[src/rtl/phase_sequencer.sv]
// Eight-phase fetch/execute sequencer: run/step/halt control, memory stall handling, retired-instruction count.
// Latency: outputs registered, phase advances one per clock; stalls hold phase while rd|wr waits on mem_ready.
module phase_sequencer #(
    parameter int WAIT_LIMIT = 15,
    parameter int CNT_W      = 16
) (
    input  logic             clk,
    input  logic             rst,
    input  logic             run,
    input  logic             step,
    input  logic             halt_req,
    input  logic             rd,
    input  logic             wr,
    input  logic             mem_ready,
    output logic [2:0]       phase,
    output logic             running,
    output logic             halted,
    output logic             timeout_err,
    output logic [CNT_W-1:0] instr_count
);

    typedef enum logic [2:0] {
        S_IDLE   = 3'd0,
        S_RUN    = 3'd1,
        S_STALL  = 3'd2,
        S_HALTED = 3'd3,
        S_ERROR  = 3'd4
    } state_t;

    state_t             state_q, state_d;
    logic [2:0]         phase_q, phase_d;
    logic               step_flag_q, step_flag_d;
    logic [7:0]         wait_q, wait_d;
    logic [CNT_W-1:0]   count_q, count_d;
    logic               running_q, running_d;
    logic               halted_q, halted_d;
    logic               timeout_q, timeout_d;
    logic               adv;
    logic               do_adv;

    always_comb begin
        state_d     = state_q;
        phase_d     = phase_q;
        step_flag_d = step_flag_q;
        wait_d      = wait_q;
        count_d     = count_q;
        adv         = !(rd | wr) | mem_ready;
        do_adv      = 1'b0;

        case (state_q)
            S_IDLE: begin
                if (run) begin
                    state_d = S_RUN;
                end else if (step) begin
                    state_d     = S_RUN;
                    step_flag_d = 1'b1;
                end
            end
            S_RUN: begin
                if (adv) begin
                    do_adv = 1'b1;
                end else begin
                    state_d = S_STALL;
                    wait_d  = wait_q + 8'd1;
                end
            end
            S_STALL: begin
                if (mem_ready) begin
                    do_adv = 1'b1;
                end else if (int'(wait_q) + 1 >= WAIT_LIMIT) begin
                    state_d = S_ERROR;
                end else begin
                    wait_d = wait_q + 8'd1;
                end
            end
            S_HALTED, S_ERROR: ;
            default: state_d = S_IDLE;
        endcase

        // A stalled access resolving at phase 4 or 7 still takes the boundary action on that edge.
        if (do_adv) begin
            state_d = S_RUN;
            wait_d  = 8'd0;
            phase_d = phase_q + 3'd1;
            if (phase_q == 3'd4 && halt_req) begin
                phase_d     = 3'd0;
                count_d     = count_q + 1'b1;
                state_d     = S_HALTED;
                step_flag_d = 1'b0;
            end else if (phase_q == 3'd7) begin
                count_d = count_q + 1'b1;
                if (step_flag_q || !run) begin
                    state_d     = S_IDLE;
                    step_flag_d = 1'b0;
                end
            end
        end

        running_d = (state_d == S_RUN) || (state_d == S_STALL);
        halted_d  = (state_d == S_HALTED);
        timeout_d = (state_d == S_ERROR);
    end

    always_ff @(posedge clk) begin
        if (rst) begin
            state_q     <= S_IDLE;
            phase_q     <= 3'd0;
            step_flag_q <= 1'b0;
            wait_q      <= 8'd0;
            count_q     <= '0;
            running_q   <= 1'b0;
            halted_q    <= 1'b0;
            timeout_q   <= 1'b0;
        end else begin
            state_q     <= state_d;
            phase_q     <= phase_d;
            step_flag_q <= step_flag_d;
            wait_q      <= wait_d;
            count_q     <= count_d;
            running_q   <= running_d;
            halted_q    <= halted_d;
            timeout_q   <= timeout_d;
        end
    end

    assign phase       = phase_q;
    assign running     = running_q;
    assign halted      = halted_q;
    assign timeout_err = timeout_q;
    assign instr_count = count_q;

endmodule

[config.mk]
export PLATFORM = asap7
export DESIGN_NAME = phase_sequencer
export DESIGN_NICKNAME = d
export VERILOG_FILES = /design/src/rtl/phase_sequencer.sv
export SDC_FILE = /design/constraint.sdc
export NUM_CORES = 1
export LEC_CHECK = 0
export BUFFER_PORTS_ARGS = -buffer_cell BUFx2_ASAP7_75t_R
export CORE_MARGIN = 1
export CORE_UTILIZATION = 60
export CORNER = WC
export CTS_CLUSTER_DIAMETER = 15
export DETAILED_ROUTE_END_ITERATION = 10
export PLACE_DENSITY_LB_ADDON = 0.15
export RECOVER_POWER = 100
export SLEW_MARGIN = 40
export SYNTH_ARGS = -nofsm -noshare
export SYNTH_HDL_FRONTEND = slang
export SYNTH_SLANG_ARGS = --single-unit
[constraint.sdc]
# times in ps, capacitances in fF
create_clock -name clk -period 880 [get_ports clk]
set_input_delay 176 -clock clk [delete_from_list [all_inputs] [get_ports clk]]
set_output_delay 176 -clock clk [all_outputs]
set_load 1 [all_outputs]
; ---- Word level (Yosys, flattened, before mapping)
; Index checks and enable logic that the tools add are counted.
[word_totals]
wordCells = 67
ff_bits = 34
memories = 0
out_inout_bits = 22
input_bits = 8
latch_bits = 0
ramBits = 0
rom_bits = 0
[op_classes]
n_reduce_logical = 12
n_mul = 0
n_div = 0
magnitude_cmp = 1
muxes = 27
bitwise = 2
addsub = 4
n_eq_ne = 13
shifts = 0
[ops]
columns = cell, n
row1 = $mux W16, 2
row2 = $mux W8, 3
row3 = $mux W3, 7
row4 = $add A16 B1 Y16 const B, 1
row5 = $pmux W8 S2, 1
row6 = $eq A3 B2 Y1 const B, 4
row7 = $eq A3 B3 Y1 const B, 4
row8 = $pmux W3 S4, 1
row9 = $mux W1, 11
row10 = $add A8 B1 Y9 const B, 1
row11 = $ge A9 B4 Y1 const B, 1
row12 = $add A8 B1 Y8 const B, 1
row13 = $eq A3 B1 Y1 const B, 2
row14 = $ne A2 B2 Y1 const B, 3
row15 = $reduce_and A4 Y1, 1
row16 = $reduce_bool A2 Y1, 2
row17 = $reduce_or A2 Y1, 2
row18 = $add A3 B1 Y3 const B, 1
row19 = $logic_not A3 Y1, 1
row20 = $logic_not A1 Y1, 2
row21 = $logic_or A1 B1 Y1, 2
row22 = $mux W2, 1
row23 = $or A1 B1 Y1, 2
row24 = $pmux W1 S2, 1
row25 = other kinds (2), 2

; ---- Logic depth before layout (Yosys ltp)
; Gate-level depths: netlist of run 1.
[depth]
ltp_word = 8
depth_mapped = 7

; ---- Least setup slack after synthesis of run 1
; Ideal clock, no wire load.
[synth_path]
path_kind = input to register
from = in rd
to = reg wait_q[7]
arrival_time_ps = 489.3
path_stages = 7
path_slack_ps = 362.6
t_required_ps = 851.9
path_buffers = 1
cell_sequence = OR2x2 AO211x2 AO221x1 AND4x1 BUFx6f AND5x1 AO21x2
[synth_between]
elab_chain_cells = 6
word_cells_on_any_way = 8
[synth_rtl]
columns = element, line_no
row1 = start: declaration, 12  ; input logic rd,
row2 = $or A1 B1 Y1 *, 47  ; adv = !(rd | wr) | mem_ready;
row3 = $logic_not A1 Y1 *, 47
row4 = $or A1 B1 Y1 *, 47
row5 = $mux W1, 60  ; if (adv) begin
row6 = $pmux W1 S2, 50  ; case (state_q)
row7 = $reduce_or A2 Y1 (no line), n/a
row8 = end signal: assignment, 118  ; wait_q <= wait_d;
row9 = end: declaration, 33  ; logic [7:0] wait_q, wait_d;
; Mark *: on every way between the ends. The rest lies on a longest branch, timed or not.
; A chain may end at the register's enable or synchronous reset.

; ---- Final worst setup path of run 1
[layout_path]
from = in mem_ready
to = reg wait_q[4]
[layout_between]
elab_chain_cells = 4
word_cells_on_any_way = 8
[layout_rtl]
columns = element, line_no
row1 = start: declaration, 14  ; input logic mem_ready,
row2 = $or A1 B1 Y1, 47
row3 = $mux W1, 60
row4 = $pmux W1 S2, 50
row5 = $reduce_or A2 Y1 (no line), n/a
; Several ways; a longest one is shown, not always the timed one.

==> results.toml, run 1 <==
[setup_path]
required_ps = 935
startpoint_type = "input pin"
worstPathMaxFanout = 11
critPathCaptureType = "flop"
worst-setup-path-type = "input pin to flop"
arrival_ps = 566

[pwr]
ir_drop_mv = 0.990
total_leakage_power_nw = 369
p_per_area_nw_per_um2 = 2700

[run_status]
status = "completed"

[placed_design]
gp_congestion = 0.495
port_buffers = 29
hpwl_um = 326

[routing]
ant_nets = 0
routed_wl_um = 432
vias_per_cell = 6.39
wl_per_cell_um = 1.54
drt_iter0_drc = 41
drtPass1Iterations = 3
drcViolationCount = 0
vias = 1790

[synthesis]
synth_area_leaders = "DFFHQNx1 (39%), AND3x1 (8.1%), INVx1 (6.2%)"
syn_avg_cell_area_um2 = 0.122
yosys.area.top_type = "DFFHQNx1"
synth_top_area_share = 0.389
ys.flop_type = "DFFHQNx1"
ys_seq_area_frac = 0.389
ys_ff_latch = 33
synth.most_common_cell = "INVx1"
async_reset_ff_frac = 0
synth_cell_types = 30
synthTopCellsByCount = "INVx1 (35), DFFHQNx1 (33), AND3x1 (23)"
synth_area_um2 = 24.7
ys_warn_count = 1
synthCells = 202
syn_nets = 210

[clock_tree]
cts_setup_buffers = 0
insertion_delay_ps = 77
path_clk_slew_ps = 46
cts_resized = 0
tritoncts = "done"
clock_path_buffers = 2
clock-sinks = 33
cts_htree_levels = 2
cts_buffers = 5
cts_root_buf = "BUFx2"
hold_buffers = 0

[grt]
grt_max_degree = 19
grt_overflow_total = 0
grt_pass1_wl_um = 721
grt.total_usage = 0.0798
first_global_vias = 1720

[finish]
drive_gt1_frac = 0.299
final_nets = 241
antenna_cells = 0
area_growth_pct = 15.4
fillers = 238
fin_util = 0.721
final-seq-area_um2 = 9.62
multiInputGateArea_um2 = 12.9

[timing]
rsz0062_at_grt = "no"
maxSlewHeadroom = 0.509
skew_ps = 7.53
finalCriticalPeriod_ps = 511
finalHoldViolCount = 0
finalSetupViolCount = 0
fmax_mhz = 1960
slew_violations = 0
tightest_slew_ps = 157
finalSetupTns_ps = 0
timing.final.crit_share = 0.581

[die]
dieArea_um2 = 70.8
io_pins = 30
fp-row-count = 23
start_util = 0.625
die_width_um = 8.42
coreArea_um2 = 39.6
die_h_um = 8.42

[job]
cap_violations = 0

[worst_hold_path]
hold_class = "flop to flop"
report_power, final:
group / switching (mW) / internal, mW / leakage, nW
sequential: 0.00161 / 0.0374 / 84.3
combinational: 0.00703 / 0.00618 / 271
clock: 0.0115 / 0.0128 / 14.1
total: 0.0202 / 0.0564 / 369
cell families (layout without fill, tap and decap cells):
kind of cell	after synthesis	count (layout)	share of synthesized area
AND/OR/NAND/NOR	91	91	0.340
buffers and inverters	44	76	0.0903
flip-flops	33	33	0.389
AO/OA/AOI/OAI	27	27	0.135
XOR/XNOR	7	7	0.0460
area by class of cell:
| cell class | instances | share of cell area |
|---|---|---|
| repair buffers | 30 | 0.0767 |
| inverters | 38 | 0.0583 |
| well taps | 46 | 0.0470 |
| flip-flops and latches | 33 | 0.337 |
| clock buffers | 8 | 0.0297 |
| multi-input cells | 125 | 0.451 |
state kept, by name (all words and copies together), names as in the netlist:
name         count
instr_count     16
wait_q           8
phase            3
state_q          3
halted           1
running          1
step_flag_q      1
final timing paths:
| check | endpoint | depth (start not counted) | start | slack, ps |
|---|---|---|---|---|
| worst max-delay path | wait_q[4] | 7 | mem_ready | 369 |
| worst min-delay path | phase[0] | 1 | phase[0] | 98 |
| worst max register to register | wait_q[4] | 6 | state_q[1] | 370 |
| worst min register to register | phase[0] | 1 | phase[0] | 98 |
stage by stage:
step,hold slack [ps],instances,worst slack [ps],total power [mW],cell area (µm²)
after global routing,102,280,360,0.0792,28.5
after detailed placement,98.8,272,291,0.0541,27.7
after floorplan,94.2,202,363,0.0521,24.7
after CTS,98.5,280,373,0.0773,28.6
after global placement,101,272,301,0.0538,27.7
final,98.2,280,369,0.0769,28.5
layout by cell type, fill, tap and decap left out:
| master | Yosys | routed |
|---|---|---|
| AO31x2 | 1 | 1 |
| XNOR2x2 | 6 | 6 |
| BUFx10 | 0 | 2 |
| BUFx2 | 4 | 36 |
| AO211x2 | 2 | 2 |
| AND4x1 | 2 | 2 |
| AO21x1 | 9 | 9 |
| NOR2x1 | 7 | 7 |
| OR2x2 | 5 | 5 |
| AO22x1 | 1 | 1 |
| INVx1 | 35 | 38 |
| NAND2x1 | 14 | 14 |
| AND5x1 | 3 | 3 |
| OR5x1 | 6 | 6 |
| AOI211x1 | 1 | 1 |
| OA211x2 | 3 | 3 |
| AND2x2 | 11 | 11 |
| AO221x1 | 2 | 2 |
| OAI21x1 | 3 | 3 |
| AND2x4 | 1 | 1 |
| XNOR2x1 | 1 | 1 |
| OA21x2 | 2 | 2 |
| AOI21x1 | 2 | 2 |
| AND3x1 | 23 | 23 |
| OR4x1 | 6 | 6 |
| DFFHQNx1 | 33 | 33 |
| AO21x2 | 1 | 1 |
| OR3x1 | 13 | 13 |
metal layers:
metal | track usage | wire length [µm] | vias to the layer above
M7 | 0 | 0 | -
M6 | 0 | 0 | 0
M5 | 0.0296 | 16 | 0
M4 | 0.0318 | 35 | 19
M3 | 0.154 | 209 | 98
M2 | 0.176 | 170 | 933
M1 | - | - | 740
worst max-delay path, stage by stage:
cell and delay, ps:
BUFx2 26, INVx1 23, AO211x2 58, AO221x1 67, AND4x1 109, AND5x1 77
AO21x1 27
(Power assumes the default switching activity.)
==> run 2, diff against run 1 <==
Settings changed: CORE_UTILIZATION 60 to 51.
Clock period 880 ps to 430 ps, I/O delays scaled along.
==> results.toml, run 2 (synthesis gave the netlist of run 1 again) <==
[run_status]
status = "finished, violations left"
violations = "negative setup slack"

[setup_path]
critPathCaptureType = "flop"
slowest_delay_ps = 111
path_cells = "INVx2, OR3x1, AO211x2, OR5x1, XNOR2x2, AND2x2"
required_ps = 487
crit_slowest_cell = "DFFHQNx1"
cp_top_family = "simple AND/OR/NAND/NOR gates"
rrSetupSlack_ps = -0.8
worst-path-buf-inv = 1
worst-setup-path-type = "flop to flop"
worstPathMaxFanout = 5
startpoint_type = "flop"
arrival_ps = 487

[die]
io_pins = 30
die_h_um = 8.96
die_width_um = 8.96
coreArea_um2 = 46.7
fp-row-count = 25
start_util = 0.530
dieArea_um2 = 80.3

[finish]
drive_gt1_frac = 0.421
fillers = 252
antenna_cells = 0
final_common_cell = "BUFx2"
final_nets = 280
largest_register_ffs = 16
area_growth_pct = 29.2
fin_util = 0.684
final_cell_mix = "BUFx2 (70), INVx1 (36), DFFHQNx1 (33)"

[grt]
grt_overflow_total = 0
m2_usage = 0.152
grt_pass1_wl_um = 740
grt_max_degree = 15
gr-usage-m4 = 0.0268
grt.total_usage = 0.0726
busiest_layer = "M2"
use_m3 = 0.146
first_global_vias = 1835

[timing]
tightest_slew_ps = 148
rsz0062_at_grt = "yes"
finalSetupViolCount = 2
finalCriticalPeriod_ps = 431
setup_ws_ps = -0.794
maxSlewHeadroom = 0.537
finalHoldViolCount = 0
fmax_mhz = 2320
timing.final.crit_share = 1.00
skew_ps = 7.41
slew_violations = 0

[pwr]
ir_drop_mv = 1.33
switching_share = 0.285
p_per_area_nw_per_um2 = 4900
p_switching_mw = 0.0446
clockPowerShare = 0.250
power_frac_comb = 0.242
p_seq_frac = 0.508
p_int_mw = 0.111
total_leakage_power_nw = 432

[routing]
drcViolationCount = 0
routed_wl_um = 443
vias = 1913
wl_per_cell_um = 1.37
drt_iter0_drc = 33
drtPass1Iterations = 2
ant_nets = 0
vias_per_cell = 5.92

[placed_design]
post-place-ws_ps = -11.0
hpwl_um = 334
port_buffers = 29
gp_congestion = 0.520

[clock_tree]
cts_buffers = 5
hold_buffers = 0
cts_htree_levels = 2
clock-sinks = 33
path_clk_slew_ps = 50
clock_path_buffers = 2
tritoncts = "done"
insertion_delay_ps = 77
cts_root_buf = "BUFx2"

[worst_hold_path]
hold_class = "input pin to flop"

[job]
cap_violations = 0
## run 2: changes by cell type in the layout (fill, tap and decap cells not counted), sizes merged
cell	previous run	this run
AO211	2	3
BUF	38	75
INV	38	39
## run 2: worst reg2reg max path, stage by stage, from the launching register on
cell and delay [ps]:
DFFHQNx1 111, INVx2 24, OR3x1 63, AO211x2 52, OR5x1 83, XNOR2x2 49, AND2x2 28
## run 2: layout make-up
class	instances	area, µm²	area share
Clock inverter	1	0.0729	0.00228
Timing Repair Buffer	68	5.13	0.161
Clock buffer	7	0.554	0.0174
Sequential cell	33	9.62	0.301
Inverter	38	1.69	0.0530
Multi-Input combinational cell	126	13.4	0.420
Tap cell	50	1.46	0.0457
## run 2: timing repair
action | 4_1_cts | 5_1_grt
gates resized for setup | 1 | 4
pin swaps | 3 | 11
setup buffers | 2 | 4
endpoints found under the setup margin | 10 | 16
cloned | 1 | 0
## run 2: path summary, 6_finish.rpt
kind,startpoint,end,cells after the start
min reg2reg,phase[0],phase[0],1
max,state_q[0],instr_count[5],6
max reg2reg,state_q[0],instr_count[5],6
min,rst,phase[0],2
## run 2: layer usage
metal	vias to the layer above	wire length [µm]
M1	821	-
M2	996	182
M3	71	210
M4	25	31
M5	0	19
M6	0	0
M7	-	0
## run 2: power groups by stage
stage	logic, mW	registers [mW]	clock network [mW]
floorplan	0.0239	0.0826	0
global placement	0.0339	0.0828	0
detailed placement	0.0340	0.0828	0
CTS	0.0352	0.0795	0.0400
global route	0.0397	0.0797	0.0422
finish	0.0379	0.0795	0.0391
## run 2: stage by stage
step | instances | area, µm² | hold WS [ps] | setup TNS [ps] | total power, mW
5_1_grt | 323 | 31.9 | 14.5 | -129 | 0.162
4_1_cts | 319 | 31.5 | 17.6 | -2.82 | 0.155
2_1_floorplan | 202 | 24.9 | 79.0 | -7.33 | 0.107
3_5_place_dp | 308 | 30.4 | 99.5 | -71.5 | 0.117
6_report | 323 | 31.9 | 19.0 | -1.58 | 0.156
3_3_place_gp | 308 | 30.4 | 99.8 | -54.9 | 0.117
==> run 3, diff against run 2 <==
Settings changed: CORE_UTILIZATION 51 to 53, CTS_BUF_LIST from default to BUFx2_ASAP7_75t_R BUFx4_ASAP7_75t_R BUFx8_ASAP7_75t_R, PLACE_DENSITY_LB_ADDON 0.15 to 0.25.
==> results.toml, run 3 (synthesis gave the netlist of run 1 again) <==
[timing]
fmax_mhz = 2320
maxSlewHeadroom = 0.527
slew_violations = 0
finalHoldViolCount = 0
skew_ps = 8.70
rsz0062_at_grt = "yes"
setup_ws_ps = -0.947
timing.final.crit_share = 1.00
finalCriticalPeriod_ps = 431
finalSetupViolCount = 3
tightest_slew_ps = 151
finalSetupTns_ps = -1.44

[die]
fp-row-count = 24
start_util = 0.565
die_width_um = 8.83
coreArea_um2 = 43.7
io_pins = 30
die_h_um = 8.83
dieArea_um2 = 77.9

[clock_tree]
cts_root_buf = "BUFx2"
clock-sinks = 33
insertion_delay_ps = 79
path_clk_slew_ps = 50
tritoncts = "done"
cts_buffers = 5
clock_path_buffers = 2
cts_htree_levels = 2

[pwr]
power_frac_comb = 0.265
ir_drop_mv = 1.31
p_total_mw = 0.157
p_per_area_nw_per_um2 = 4900
total_leakage_power_nw = 437
p_seq_frac = 0.504
p_int_mw = 0.111
switching_share = 0.294
clockPowerShare = 0.231
p_switching_mw = 0.0462

[placed_design]
gp_congestion = 0.508
port_buffers = 29
hpwl_um = 336
post_dp_cell_area_um2 = 30.4

[setup_path]
path_cells = "INVx1, AO211x2, BUFx3, AO211x2, OR5x1, XNOR2x1, AND2x4"
timing.rr.start = "state_q[1]"
reg2reg_to = "instr_count[15]"
worstPathMaxFanout = 6
critPathCaptureType = "flop"
worst-path-buf-inv = 2
cp.depth = 7
required_ps = 490
worst-setup-path-type = "flop to flop"
rrSetupSlack_ps = -0.9
cp_top_family = "simple AND/OR/NAND/NOR gates"
slowest_delay_ps = 111
arrival_ps = 491
startpoint_type = "flop"
cp_common_cell = "AO211x2"
r2r_cells = 7
crit_slowest_cell = "DFFHQNx1"

[routing]
drt_iter0_drc = 26
vias = 1981
drtPass1Iterations = 4
ant_nets = 0
wl_per_cell_um = 1.38
routed_wl_um = 448
vias_per_cell = 6.10
drcViolationCount = 0

[finish]
area_growth_pct = 30.0
largest_register_ffs = 16
fillers = 245
drive_gt1_frac = 0.437
final_cell_mix = "BUFx2 (71), INVx1 (36), DFFHQNx1 (33)"
final_nets = 284
postLayoutCellArea_um2 = 32.1
final_common_cell = "BUFx2"
antenna_cells = 0

[worst_hold_path]
min-delay-start = "rst"
hold_class = "input pin to flop"
hold_depth = 2
whs_endpoint = "phase[0]"

[run_status]
violations = "negative setup slack"
status = "finished, violations left"

[grt]
first_global_vias = 1787
grt_pass1_wl_um = 721
grt_overflow_total = 0
grt.total_usage = 0.0720
grt_max_degree = 16

[job]
cap_violations = 0
[run 3: worst max path at each step]
stage                                  to           start
after floorplan           instr_count[15]  instr_count[2]
after global placement     instr_count[5]       mem_ready
after detailed placement   instr_count[5]       mem_ready
after CTS                  instr_count[5]      state_q[0]
after global routing            wait_q[3]      state_q[1]
final                     instr_count[15]      state_q[1]
[run 3: power by group through the flow]
stage | Sequential [mW] | Combinational (mW) | Clock (mW)
after floorplan | 0.0826 | 0.0239 | 0
after global placement | 0.0825 | 0.0359 | 0
after detailed placement | 0.0825 | 0.0362 | 0
after CTS | 0.0793 | 0.0370 | 0.0368
after global routing | 0.0795 | 0.0437 | 0.0391
final | 0.0793 | 0.0416 | 0.0364
[run 3: area by class of cell]
type                       count  area, µm²  share of cell area
tap                           48       1.40              0.0436
multi-input combinational    126       13.4               0.417
inverter                      38       1.69              0.0527
clock buffer                   5      0.365              0.0113
clock inverter                 3      0.204             0.00635
timing repair buffer          72       5.45               0.170
sequential                    33       9.62               0.300
[run 3: worst reg2reg max path, stage by stage (launching register included)]
cell	delay, ps
DFFHQNx1	111
INVx1	33
AO211x2	50
BUFx3	33
AO211x2	44
OR5x1	87
XNOR2x1	26
AND2x4	31
[run 3: per-stage QoR]
stage | worst slack [ps] | instances | utilization | hold slack [ps]
floorplan | -5.38 | 202 | - | 79.0
global placement | -11.0 | 305 | 0.694 | 102
detailed placement | -14.3 | 305 | 0.694 | 103
CTS | -4.23 | 314 | 0.709 | 16.2
global route | -13.0 | 325 | 0.734 | 11.5
finish | -0.947 | 325 | 0.734 | 16.8
[run 3: what timing repair did]
action	in CTS	in global routing
pin swaps	0	11
setup endpoints to repair	9	14
hold buffers	0	0
setup buffers	1	10
gates cloned	0	1
gates resized for setup	1	5
[run 3: metal layers]
metal / global-route usage / vias up / wire length (µm)
M1: - / 828 / -
M4: 0.0309 / 23 / 46
M3: 0.141 / 104 / 218
M7: 0 / - / 0
M6: 0 / 0 / 0
M5: 0.0206 / 0 / 17
M2: 0.157 / 1026 / 165
